$ cat config.mk
export PLATFORM = asap7
export DESIGN_NAME = obs_grid_flat
export DESIGN_NICKNAME = d
export VERILOG_FILES = /design/src/rtl/obs_grid_if.sv /design/src/rtl/obs_grid.sv /design/src/flat_wrapper.sv
export SDC_FILE = /design/constraint.sdc
export NUM_CORES = 1
export LEC_CHECK = 0
export ABC_AREA = 1
export BUFFER_PORTS_ARGS = -buffer_cell BUFx4_ASAP7_75t_R
export CAP_MARGIN = 20
export CORE_MARGIN = 1
export CORE_UTILIZATION = 45
export CORNER = BC
export DETAILED_ROUTE_END_ITERATION = 10
export GPL_ROUTABILITY_DRIVEN = 0
export PLACE_DENSITY = 0.7
export SYNTH_ARGS = -nofsm -noshare
export SYNTH_HDL_FRONTEND = slang
export SYNTH_SLANG_ARGS = --single-unit
$ cat constraint.sdc
# times in ps, capacitances in fF
create_clock -name clk -period 340 [get_ports clk]
set_clock_uncertainty 20 [all_clocks]
set_input_delay 68 -clock clk [delete_from_list [all_inputs] [get_ports clk]]
set_output_delay 68 -clock clk [all_outputs]
set_load 2 [all_outputs]
$ cat src/rtl/obs_grid_if.sv
// obs_grid_if: video, bullet and status signals of the obstacle grid.
// master = game/video side driving pixels and bullets, slave = obs_grid.
interface obs_grid_if #(
    parameter int N  = 16,
    parameter int IW = 4
);
    logic          video_on;
    logic [10:0]   pix_x;
    logic [10:0]   pix_y;
    logic          frame_tick;
    logic [10:0]   bull_x;
    logic [10:0]   bull_y;
    logic          bull_valid;
    logic          restart;
    logic          obs_on;
    logic [2:0]    rgb;
    logic [N-1:0]  alive;
    logic          hit;
    logic [IW-1:0] hit_idx;
    logic [15:0]   score;
    logic          gamewin;
    logic [10:0]   off_x;

    modport master (
        output video_on, pix_x, pix_y, frame_tick,
        output bull_x, bull_y, bull_valid, restart,
        input  obs_on, rgb, alive, hit, hit_idx, score, gamewin, off_x
    );

    modport slave (
        input  video_on, pix_x, pix_y, frame_tick,
        input  bull_x, bull_y, bull_valid, restart,
        output obs_on, rgb, alive, hit, hit_idx, score, gamewin, off_x
    );
endinterface

$ cat src/rtl/obs_grid.sv
// obs_grid: grid of destructible obstacle cells. Renders live cells,
// destroys the lowest-indexed live cell under a bullet (once per flight),
// keeps score and flags a win when every cell is gone.
// Optional OBS_GRID_MARCH_EN: grid marches horizontally, one pixel every
// MARCH_DIV frames, bouncing between offsets 0 and MARCH_RANGE.
module obs_grid #(
    parameter int       COLS        = 8,
    parameter int       ROWS        = 2,
    parameter int       X0          = 20,
    parameter int       Y0          = 20,
    parameter int       W           = 60,
    parameter int       H           = 20,
    parameter int       XPITCH      = 80,
    parameter int       YPITCH      = 30,
    parameter bit [2:0] RGB_ALIVE   = 3'b100,
    parameter int       MARCH_DIV   = 4,
    parameter int       MARCH_RANGE = 20
) (
    input  logic      clk,
    input  logic      reset,
    obs_grid_if.slave bus
);
    localparam int N  = COLS * ROWS;
    localparam int IW = (N > 1) ? $clog2(N) : 1;

    typedef enum logic {PLAY, WIN} state_t;

    state_t        state, state_nxt;
    logic          play;
    logic [N-1:0]  alive_q;
    logic [15:0]   score_q;
    logic          hit_q;
    logic [IW-1:0] hit_idx_q;
    logic          armed_q;
    logic [10:0]   off_x;

    logic [N-1:0]  pix_in;
    logic [N-1:0]  bul_in;
    logic          bul_any;
    logic [IW-1:0] bul_idx;
    int            xl, yl;

    // Cell membership of the current pixel and of the bullet tip, using the
    // same marched geometry for both so what you see is what you hit.
    always_comb begin
        pix_in = '0;
        bul_in = '0;
        xl     = 0;
        yl     = 0;
        for (int r = 0; r < ROWS; r++) begin
            for (int c = 0; c < COLS; c++) begin
                xl = X0 + c * XPITCH + int'(off_x);
                yl = Y0 + r * YPITCH;
                pix_in[r*COLS+c] = (int'(bus.pix_x) >= xl) && (int'(bus.pix_x) < xl + W) &&
                                   (int'(bus.pix_y) >= yl) && (int'(bus.pix_y) < yl + H);
                bul_in[r*COLS+c] = (int'(bus.bull_x) >= xl) && (int'(bus.bull_x) < xl + W) &&
                                   (int'(bus.bull_y) >= yl) && (int'(bus.bull_y) < yl + H);
            end
        end
    end

    // Lowest-index live cell under the bullet: scan downwards so the last
    // assignment is the smallest index when cells overlap.
    always_comb begin
        bul_any = 1'b0;
        bul_idx = '0;
        for (int i = N - 1; i >= 0; i--) begin
            if (bul_in[i] && alive_q[i]) begin
                bul_any = 1'b1;
                bul_idx = IW'(i);
            end
        end
    end

    // FSM state register.
    always_ff @(posedge clk) begin
        if (!reset) state <= PLAY;
        else        state <= state_nxt;
    end

    // FSM next state: win one cycle after the grid empties, restart always returns to play.
    always_comb begin
        state_nxt = state;
        case (state)
            PLAY:    if (~|alive_q) state_nxt = WIN;
            WIN:     state_nxt = WIN;
            default: state_nxt = PLAY;
        endcase
        if (bus.restart) state_nxt = PLAY;
    end

    // FSM outputs.
    always_comb begin
        play        = (state == PLAY);
        bus.gamewin = (state == WIN);
    end

    // Alive bitmap, scoring and hit pulse; restart beats a same-cycle hit.
    always_ff @(posedge clk) begin
        if (!reset) begin
            alive_q   <= '1;
            score_q   <= '0;
            hit_q     <= 1'b0;
            hit_idx_q <= '0;
            armed_q   <= 1'b1;
        end else if (bus.restart) begin
            alive_q <= '1;
            score_q <= '0;
            hit_q   <= 1'b0;
            armed_q <= 1'b1;
        end else begin
            hit_q <= 1'b0;
            if (play) begin
                if (!bus.bull_valid) begin
                    armed_q <= 1'b1;
                end else if (armed_q && bul_any) begin
                    alive_q[bul_idx] <= 1'b0;
                    hit_q            <= 1'b1;
                    hit_idx_q        <= bul_idx;
                    armed_q          <= 1'b0;
                    if (score_q != 16'hFFFF) score_q <= score_q + 16'd1;
                end
            end
        end
    end

`ifdef OBS_GRID_MARCH_EN
    localparam int FW = (MARCH_DIV > 1) ? $clog2(MARCH_DIV) : 1;

    logic [FW-1:0] frame_cnt;
    logic          dir_right;
    logic [10:0]   off_q;

    // March: one step every MARCH_DIV frames while playing, bouncing at 0 and MARCH_RANGE.
    always_ff @(posedge clk) begin
        if (!reset || bus.restart) begin
            frame_cnt <= '0;
            dir_right <= 1'b1;
            off_q     <= '0;
        end else if (play && bus.frame_tick) begin
            if (frame_cnt == FW'(MARCH_DIV - 1)) begin
                frame_cnt <= '0;
                if (dir_right) begin
                    if (off_q >= 11'(MARCH_RANGE)) begin
                        dir_right <= 1'b0;
                        off_q     <= off_q - 11'd1;
                    end else begin
                        off_q <= off_q + 11'd1;
                    end
                end else begin
                    if (off_q == 11'd0) begin
                        dir_right <= 1'b1;
                        off_q     <= off_q + 11'd1;
                    end else begin
                        off_q <= off_q - 11'd1;
                    end
                end
            end else begin
                frame_cnt <= frame_cnt + FW'(1);
            end
        end
    end

    assign off_x = off_q;
`else
    assign off_x = '0;
`endif

    // Pixel renderer: live cell under the beam, blanked outside video and after a win.
    always_comb begin
        bus.obs_on = bus.video_on && play && |(pix_in & alive_q);
        bus.rgb    = bus.obs_on ? RGB_ALIVE : 3'b000;
    end

    assign bus.alive   = alive_q;
    assign bus.hit     = hit_q;
    assign bus.hit_idx = hit_idx_q;
    assign bus.score   = score_q;
    assign bus.off_x   = off_x;
endmodule

$ cat src/flat_wrapper.sv
// flat-port wrapper written by rule: the top's interface ports become plain ports
module obs_grid_flat 
#(
    parameter int       COLS        = 8,
    parameter int       ROWS        = 2,
    parameter int       X0          = 20,
    parameter int       Y0          = 20,
    parameter int       W           = 60,
    parameter int       H           = 20,
    parameter int       XPITCH      = 80,
    parameter int       YPITCH      = 30,
    parameter bit [2:0] RGB_ALIVE   = 3'b100,
    parameter int       MARCH_DIV   = 4,
    parameter int       MARCH_RANGE = 20
)
  (clk, reset, bus_video_on, bus_pix_x, bus_pix_y, bus_frame_tick, bus_bull_x, bus_bull_y, bus_bull_valid, bus_restart, bus_obs_on, bus_rgb, bus_alive, bus_hit, bus_hit_idx, bus_score, bus_gamewin, bus_off_x);
  obs_grid_if #(.N(16), .IW(4)) bus_i ();
  input  logic clk;
  input  logic reset;
  input wire logic [$bits(bus_i.video_on)-1:0] bus_video_on;
  input wire logic [$bits(bus_i.pix_x)-1:0] bus_pix_x;
  input wire logic [$bits(bus_i.pix_y)-1:0] bus_pix_y;
  input wire logic [$bits(bus_i.frame_tick)-1:0] bus_frame_tick;
  input wire logic [$bits(bus_i.bull_x)-1:0] bus_bull_x;
  input wire logic [$bits(bus_i.bull_y)-1:0] bus_bull_y;
  input wire logic [$bits(bus_i.bull_valid)-1:0] bus_bull_valid;
  input wire logic [$bits(bus_i.restart)-1:0] bus_restart;
  output wire logic [$bits(bus_i.obs_on)-1:0] bus_obs_on;
  output wire logic [$bits(bus_i.rgb)-1:0] bus_rgb;
  output wire logic [$bits(bus_i.alive)-1:0] bus_alive;
  output wire logic [$bits(bus_i.hit)-1:0] bus_hit;
  output wire logic [$bits(bus_i.hit_idx)-1:0] bus_hit_idx;
  output wire logic [$bits(bus_i.score)-1:0] bus_score;
  output wire logic [$bits(bus_i.gamewin)-1:0] bus_gamewin;
  output wire logic [$bits(bus_i.off_x)-1:0] bus_off_x;
  assign bus_i.video_on = bus_video_on;
  assign bus_i.pix_x = bus_pix_x;
  assign bus_i.pix_y = bus_pix_y;
  assign bus_i.frame_tick = bus_frame_tick;
  assign bus_i.bull_x = bus_bull_x;
  assign bus_i.bull_y = bus_bull_y;
  assign bus_i.bull_valid = bus_bull_valid;
  assign bus_i.restart = bus_restart;
  assign bus_obs_on = bus_i.obs_on;
  assign bus_rgb = bus_i.rgb;
  assign bus_alive = bus_i.alive;
  assign bus_hit = bus_i.hit;
  assign bus_hit_idx = bus_i.hit_idx;
  assign bus_score = bus_i.score;
  assign bus_gamewin = bus_i.gamewin;
  assign bus_off_x = bus_i.off_x;
  obs_grid #(.COLS(COLS), .ROWS(ROWS), .X0(X0), .Y0(Y0), .W(W), .H(H), .XPITCH(XPITCH), .YPITCH(YPITCH), .RGB_ALIVE(RGB_ALIVE), .MARCH_DIV(MARCH_DIV), .MARCH_RANGE(MARCH_RANGE)) u_core (.clk(clk), .reset(reset), .bus(bus_i));
endmodule
==> results of run 1 <==
## layer usage
metal	wire length [microns]	vias to the layer above	track usage [%]
M1	-	1837	-
M2	434	2351	17.93
M3	595	258	17.21
M4	87	72	2.036
M5	65	0	3.479
M6	0	0	0
M7	0	-	0
## power by group through the flow
stage | clock [mW] | sequential (mW) | combinational [mW]
after global routing | 0.131 | 0.171 | 0.0803
after detailed placement | 0 | 0.179 | 0.0768
after global placement | 0 | 0.179 | 0.0758
after CTS | 0.126 | 0.172 | 0.0769
after floorplan | 0 | 0.179 | 0.0536
final | 0.125 | 0.172 | 0.0767
## sequential cells by signal, indices dropped and copies added (netlist names)
| name | count |
|---|---|
| u_core.armed_q | 1 |
| u_core.bus.alive | 16 |
| u_core.bus.gamewin | 1 |
| u_core.bus.hit | 1 |
| u_core.bus.hit_idx | 4 |
| u_core.bus.score | 16 |
## layout by cell type, fill, tap and decap left out, drive strengths merged
| cell type | n |
|---|---|
| OA211 | 4 |
| AOI21 | 36 |
| AND5 | 2 |
| AND3 | 16 |
| AO32 | 2 |
| XOR2 | 13 |
| AOI22 | 1 |
| DFFHQN | 39 |
| OAI21 | 36 |
| AOI211 | 2 |
| OR5 | 3 |
| INV | 89 |
| AO21 | 20 |
| OR2 | 3 |
| BUF | 97 |
| NAND3 | 32 |
| OR3 | 3 |
| OA21 | 3 |
| NAND2 | 92 |
| NOR3 | 7 |
| AND2 | 13 |
| OAI22 | 4 |
| NOR2 | 69 |
| TIELO | 13 |
| OR4 | 4 |
| AND4 | 8 |
## kinds of logic (layout without fill, tap and decap cells)
| family | Yosys count | after routing | synth area share (%) |
|---|---|---|---|
| other cells | 1 | 13 | 0.07597 |
| buf+inv | 116 | 186 | 10.89 |
| xor+xnor | 13 | 13 | 3.621 |
| compound gates | 108 | 108 | 21.25 |
| flops | 39 | 39 | 19.75 |
| simple gates | 252 | 252 | 44.42 |
## final timing paths
kind / start / endpoint
max: bus_pix_x[6] / bus_obs_on
min: reset / u_core.bus.hit$_SDFF_PP0_
max reg2reg: u_core.bus.score[0]$_SDFFE_PP0P_ / u_core.bus.score[9]$_SDFFE_PP0P_
min reg2reg: u_core.bus.hit_idx[2]$_SDFFE_PN0P_ / u_core.bus.hit_idx[2]$_SDFFE_PN0P_
## metrics by stage
stage / worst slack, ps / total power [mW] / cells
floorplan: 36.50 / 0.2322 / 541
global placement: 14.27 / 0.2544 / 685
detailed placement: 11.87 / 0.2554 / 685
CTS: 12.39 / 0.3743 / 693
global route: 4.489 / 0.3830 / 693
finish: 10.63 / 0.3736 / 693
## cell type report
cell class              count  area, sq um
multi-input cells         373        39.89
clock inverters             2       0.1750
clock buffers               6       0.7436
flip-flops and latches     39        11.37
fillers                   697        56.05
tie cells                  13       0.5686
repair buffers             91        9.273
well taps                  82        2.391
inverters                  87        3.878
## worst register-to-register path, stage delays in order (launching register included)
cell and delay, ps:
DFFHQNx1 50, NOR2x1 16, NAND2x1 12, NOR2x1 17
AND4x1 34, NAND2x1 16, OR4x1 31, INVx2 35
OAI21x1 14, AOI21x1 9
==> impl_metrics.ini, run 1 <==
[place]
portBuffers = 82
dp_hpwl_microns = 1006
placed_cell_area_sq_um = 67.37

[routing]
wirelength_microns = 1183
vias_per_cell = 6.519
via_count = 4518
routedWlPerCell_microns = 1.707
drc_errors = 0
dr.pass1.iters = 5
antenna_left = 0
drt_iter0_markers = 59

[floorplanning]
pin_count = 103
dieWidth_microns = 13.31
die_area_sq_um = 177.2
fp.dieH_microns = 13.31
core_area_sq_um = 124.3
start_util_pct = 46.31
num_rows = 41

[critical_path]
worstRegToRegCells = 9
cpPeakStageDelay_ps = 30
crit_path_end_kind = primary output
path_cells = BUFx4 -> INVx1 -> NAND2x1 -> INVx1 -> OR4x1 -> NOR2x1 -> NOR2x1 -> NAND3x1 -> OAI21x1 -> AOI21x1 -> BUFx4
path_max_fanout = 7
start_kind = input port
crit_required_ps = 252
cp_slowest_cell = OR4x1
r2r_slack_ps = 73
cp.depth = 11
critPathBufInv = 4
critPathArrivalTime_ps = 241
worstSetupPathType = in2out
crit_family = simple AND/OR/NAND/NOR gates

[layout]
final_util_pct = 54.93
fin_area_sq_um = 68.29
synthToLayoutAreaGrowth_pct = 18.61
drive_above_1_share_pct = 23.73
n_antenna_cell = 0
fin_nets = 660

[clock_network]
path_clk_slew_ps = 19
clkLatencyLatePin_ps = 44
cts_buffer_depth = 2
postCtsSetupRepairBufs = 0
clock-sinks = 39
cts_hold_buffers = 0
cts_buffers = 5
cts_max_level = 2
post_cts_resized = 0
root_buffer = BUFx4
cts_tree = done

[power_and_ir_drop]
pwr-share-clk_pct = 33.6
internal_power_mw = 0.2613
power.leakage_nw = 46.33
switching_share_pct = 30.06
pwr-share-comb_pct = 20.5
vdd_ir_drop_max_mv = 4.713
power_density_nw_per_um2 = 5470
power_switching_mw = 0.1123
power_frac_seq_pct = 45.9

[global_routing]
grt_pass1_vias = 4345
grt_overflow = 0
grt_pass1_wl_microns = 1963
grt_max_degree = 19
track_usage_pct = 8.342

[synthesis]
yosysSeqAreaShare_pct = 19.75
ys_types = 32
synth_commonest_cells = NAND2x1 (90), INVx1 (82), NOR2x1 (67), DFFHQNx1 (39)
synth.avg_cell_area_sq_um = 0.1088
syn_inst = 529
synth_area_leaders = DFFHQNx1 (20%), NAND2x1 (14%), NOR2x1 (10%)
syn-cell-area_sq_um = 57.58
synth.most_common_cell = NAND2x1
yosysTopAreaCellShare_pct = 19.75
ys_seq_elements = 39
synth_area_leader_cell = DFFHQNx1
async_flop_share_pct = 0
synth-main-ff-cell = DFFHQNx1
ys_warn_count = 1

[outcome]
status = completed

[sta]
worst_pin_slew_ps = 79.00
maxSlewHeadroom_pct = 75.31
timing.hold.ws_ps = 20.81
finalHoldViolCount = 0
fmax_mhz = 3036
fin_tns_setup_ps = 0
period_minus_slack_ps = 329.4
slew_violations = 0
rsz0062_at_grt = false
fin_crit_sh_pct = 96.87
setup_violations = 0

[job]
maxCapViolCount = 0

[min_path]
hp-class = in2reg
holdPathStages = 2
Power figures use the tool's default switching activity.
==> run 2: changes to the inputs <==
clock period = 334 ps   (was 340 ps; I/O delays follow)
==> impl_metrics.ini, run 2 (same netlist as run 1, synthesis figures left out) <==
[min_path]
hold_start = reset
hp-class = in2reg
holdPathStages = 2

[critical_path]
cp.depth = 11
cp_slowest_cell = OR4x1
worstSetupPathType = in2out
crit_path_end_kind = primary output
start_kind = input port
crit_family = simple AND/OR/NAND/NOR gates
critPathArrivalTime_ps = 235
worstRegToRegCells = 9
critPathBufInv = 4
path_cells = BUFx4 -> INVx1 -> NAND2x1 -> INVx2 -> OR4x1 -> NOR2x1 -> NOR2x1 -> NAND3x1 -> OAI21x1 -> AOI21x1 -> BUFx4
crit_required_ps = 247
cpPeakStageDelay_ps = 29
path_max_fanout = 7
critPathLaunch = bus_pix_x[6]
timing.rr.start = u_core.bus.score[0]$_SDFFE_PP0P_

[layout]
synthToLayoutAreaGrowth_pct = 20.41
final_cell_mix = NAND2x1 (90), BUFx4 (87), INVx1 (81), NOR2x1 (67), DFFHQNx1 (39)
n_antenna_cell = 0
final_util_pct = 55.76
fillCellCount = 701
fin_nets = 663
final_common_cell = NAND2x1
fin_area_sq_um = 69.33
drive_above_1_share_pct = 24.27

[job]
maxCapViolCount = 0

[power_and_ir_drop]
power_density_nw_per_um2 = 6584
power.leakage_nw = 47.64
vdd_ir_drop_max_mv = 5.989

[global_routing]
grt_pass1_wl_microns = 1968
grt_max_degree = 19
grt_overflow = 0
grt_pass1_vias = 4446
track_usage_pct = 8.352

[routing]
wirelength_microns = 1185
antenna_left = 0
drc_errors = 0
dr.pass1.iters = 4
routedWlPerCell_microns = 1.703
drt_iter0_markers = 44
vias_per_cell = 6.385
via_count = 4444

[clock_network]
root_buffer = BUFx4
cts_buffers = 5
cts_hold_buffers = 0
path_clk_slew_ps = 19
cts_buffer_depth = 2
clock-sinks = 39
clkLatencyLatePin_ps = 43
cts_max_level = 2
cts_tree = done

[floorplanning]
fp.dieH_microns = 13.31
dieWidth_microns = 13.31
core_area_sq_um = 124.3
num_rows = 41
die_area_sq_um = 177.2
start_util_pct = 46.31
pin_count = 103

[sta]
fmax_mhz = 3103
setup_violations = 0
fin_tns_setup_ps = 0
period_minus_slack_ps = 322.3
finalHoldViolCount = 0
worst_pin_slew_ps = 78.61
slew_violations = 0
fin_crit_sh_pct = 96.49
rsz0062_at_grt = false
maxSlewHeadroom_pct = 75.44
fin_ws_ps = 11.74

[place]
portBuffers = 82
dp_hpwl_microns = 1014
placed_cell_area_sq_um = 67.69
dp_worst_setup_slack_ps = 8.855

[outcome]
status = completed
run 2: where the power goes:
part	internal (mW)	total [mW]	leakage (nW)	switching, mW
clock	0.135	0.204	1.52	0.0682
combinational	0.0314	0.0783	40.4	0.0468
sequential	0.175	0.175	5.73	0.0000308
run 2: cell type report:
class	instances	area [sq um]	share of cell area (%)
inverters	87	3.893	5.615
repair buffers	94	9.594	13.84
multi-input cells	373	39.89	57.54
tie cells	13	0.5686	0.8202
flip-flops and latches	39	11.37	16.40
clock buffers	8	1.618	2.334
well taps	82	2.391	3.449
run 2: stage by stage:
step	std cells	hold WS (ps)	power [mW]
global placement	688	23.27	0.2593
detailed placement	688	23.93	0.2601
CTS	696	18.51	0.4582
floorplan	541	22.32	0.2364
finish	696	19.34	0.4564
global route	696	18.12	0.4652
run 2: timing repair:
item | in CTS | in global routing
hold endpoints to repair | 0 | 0
resized for setup | 0 | 1
setup endpoints to repair | 0 | 1
setup buffers | 0 | 0
run 2: worst paths after layout:
path	end	slack [ps]
worst min register to register	u_core.bus.hit_idx[0]$_SDFFE_PN0P_	24
worst max register to register	u_core.bus.score[9]$_SDFFE_PP0P_	66
worst min-delay path	u_core.bus.hit$_SDFF_PP0_	19
worst max-delay path	bus_obs_on	12
run 2: per-layer routing:
metal | up-vias | wire length (microns) | global-route usage (%)
M1 | 1843 | - | -
M2 | 2285 | 434 | 17.91
M3 | 244 | 595 | 17.25
M4 | 72 | 86 | 1.947
M5 | 0 | 69 | 3.618
M6 | 0 | 0 | 0
M7 | - | 0 | 0
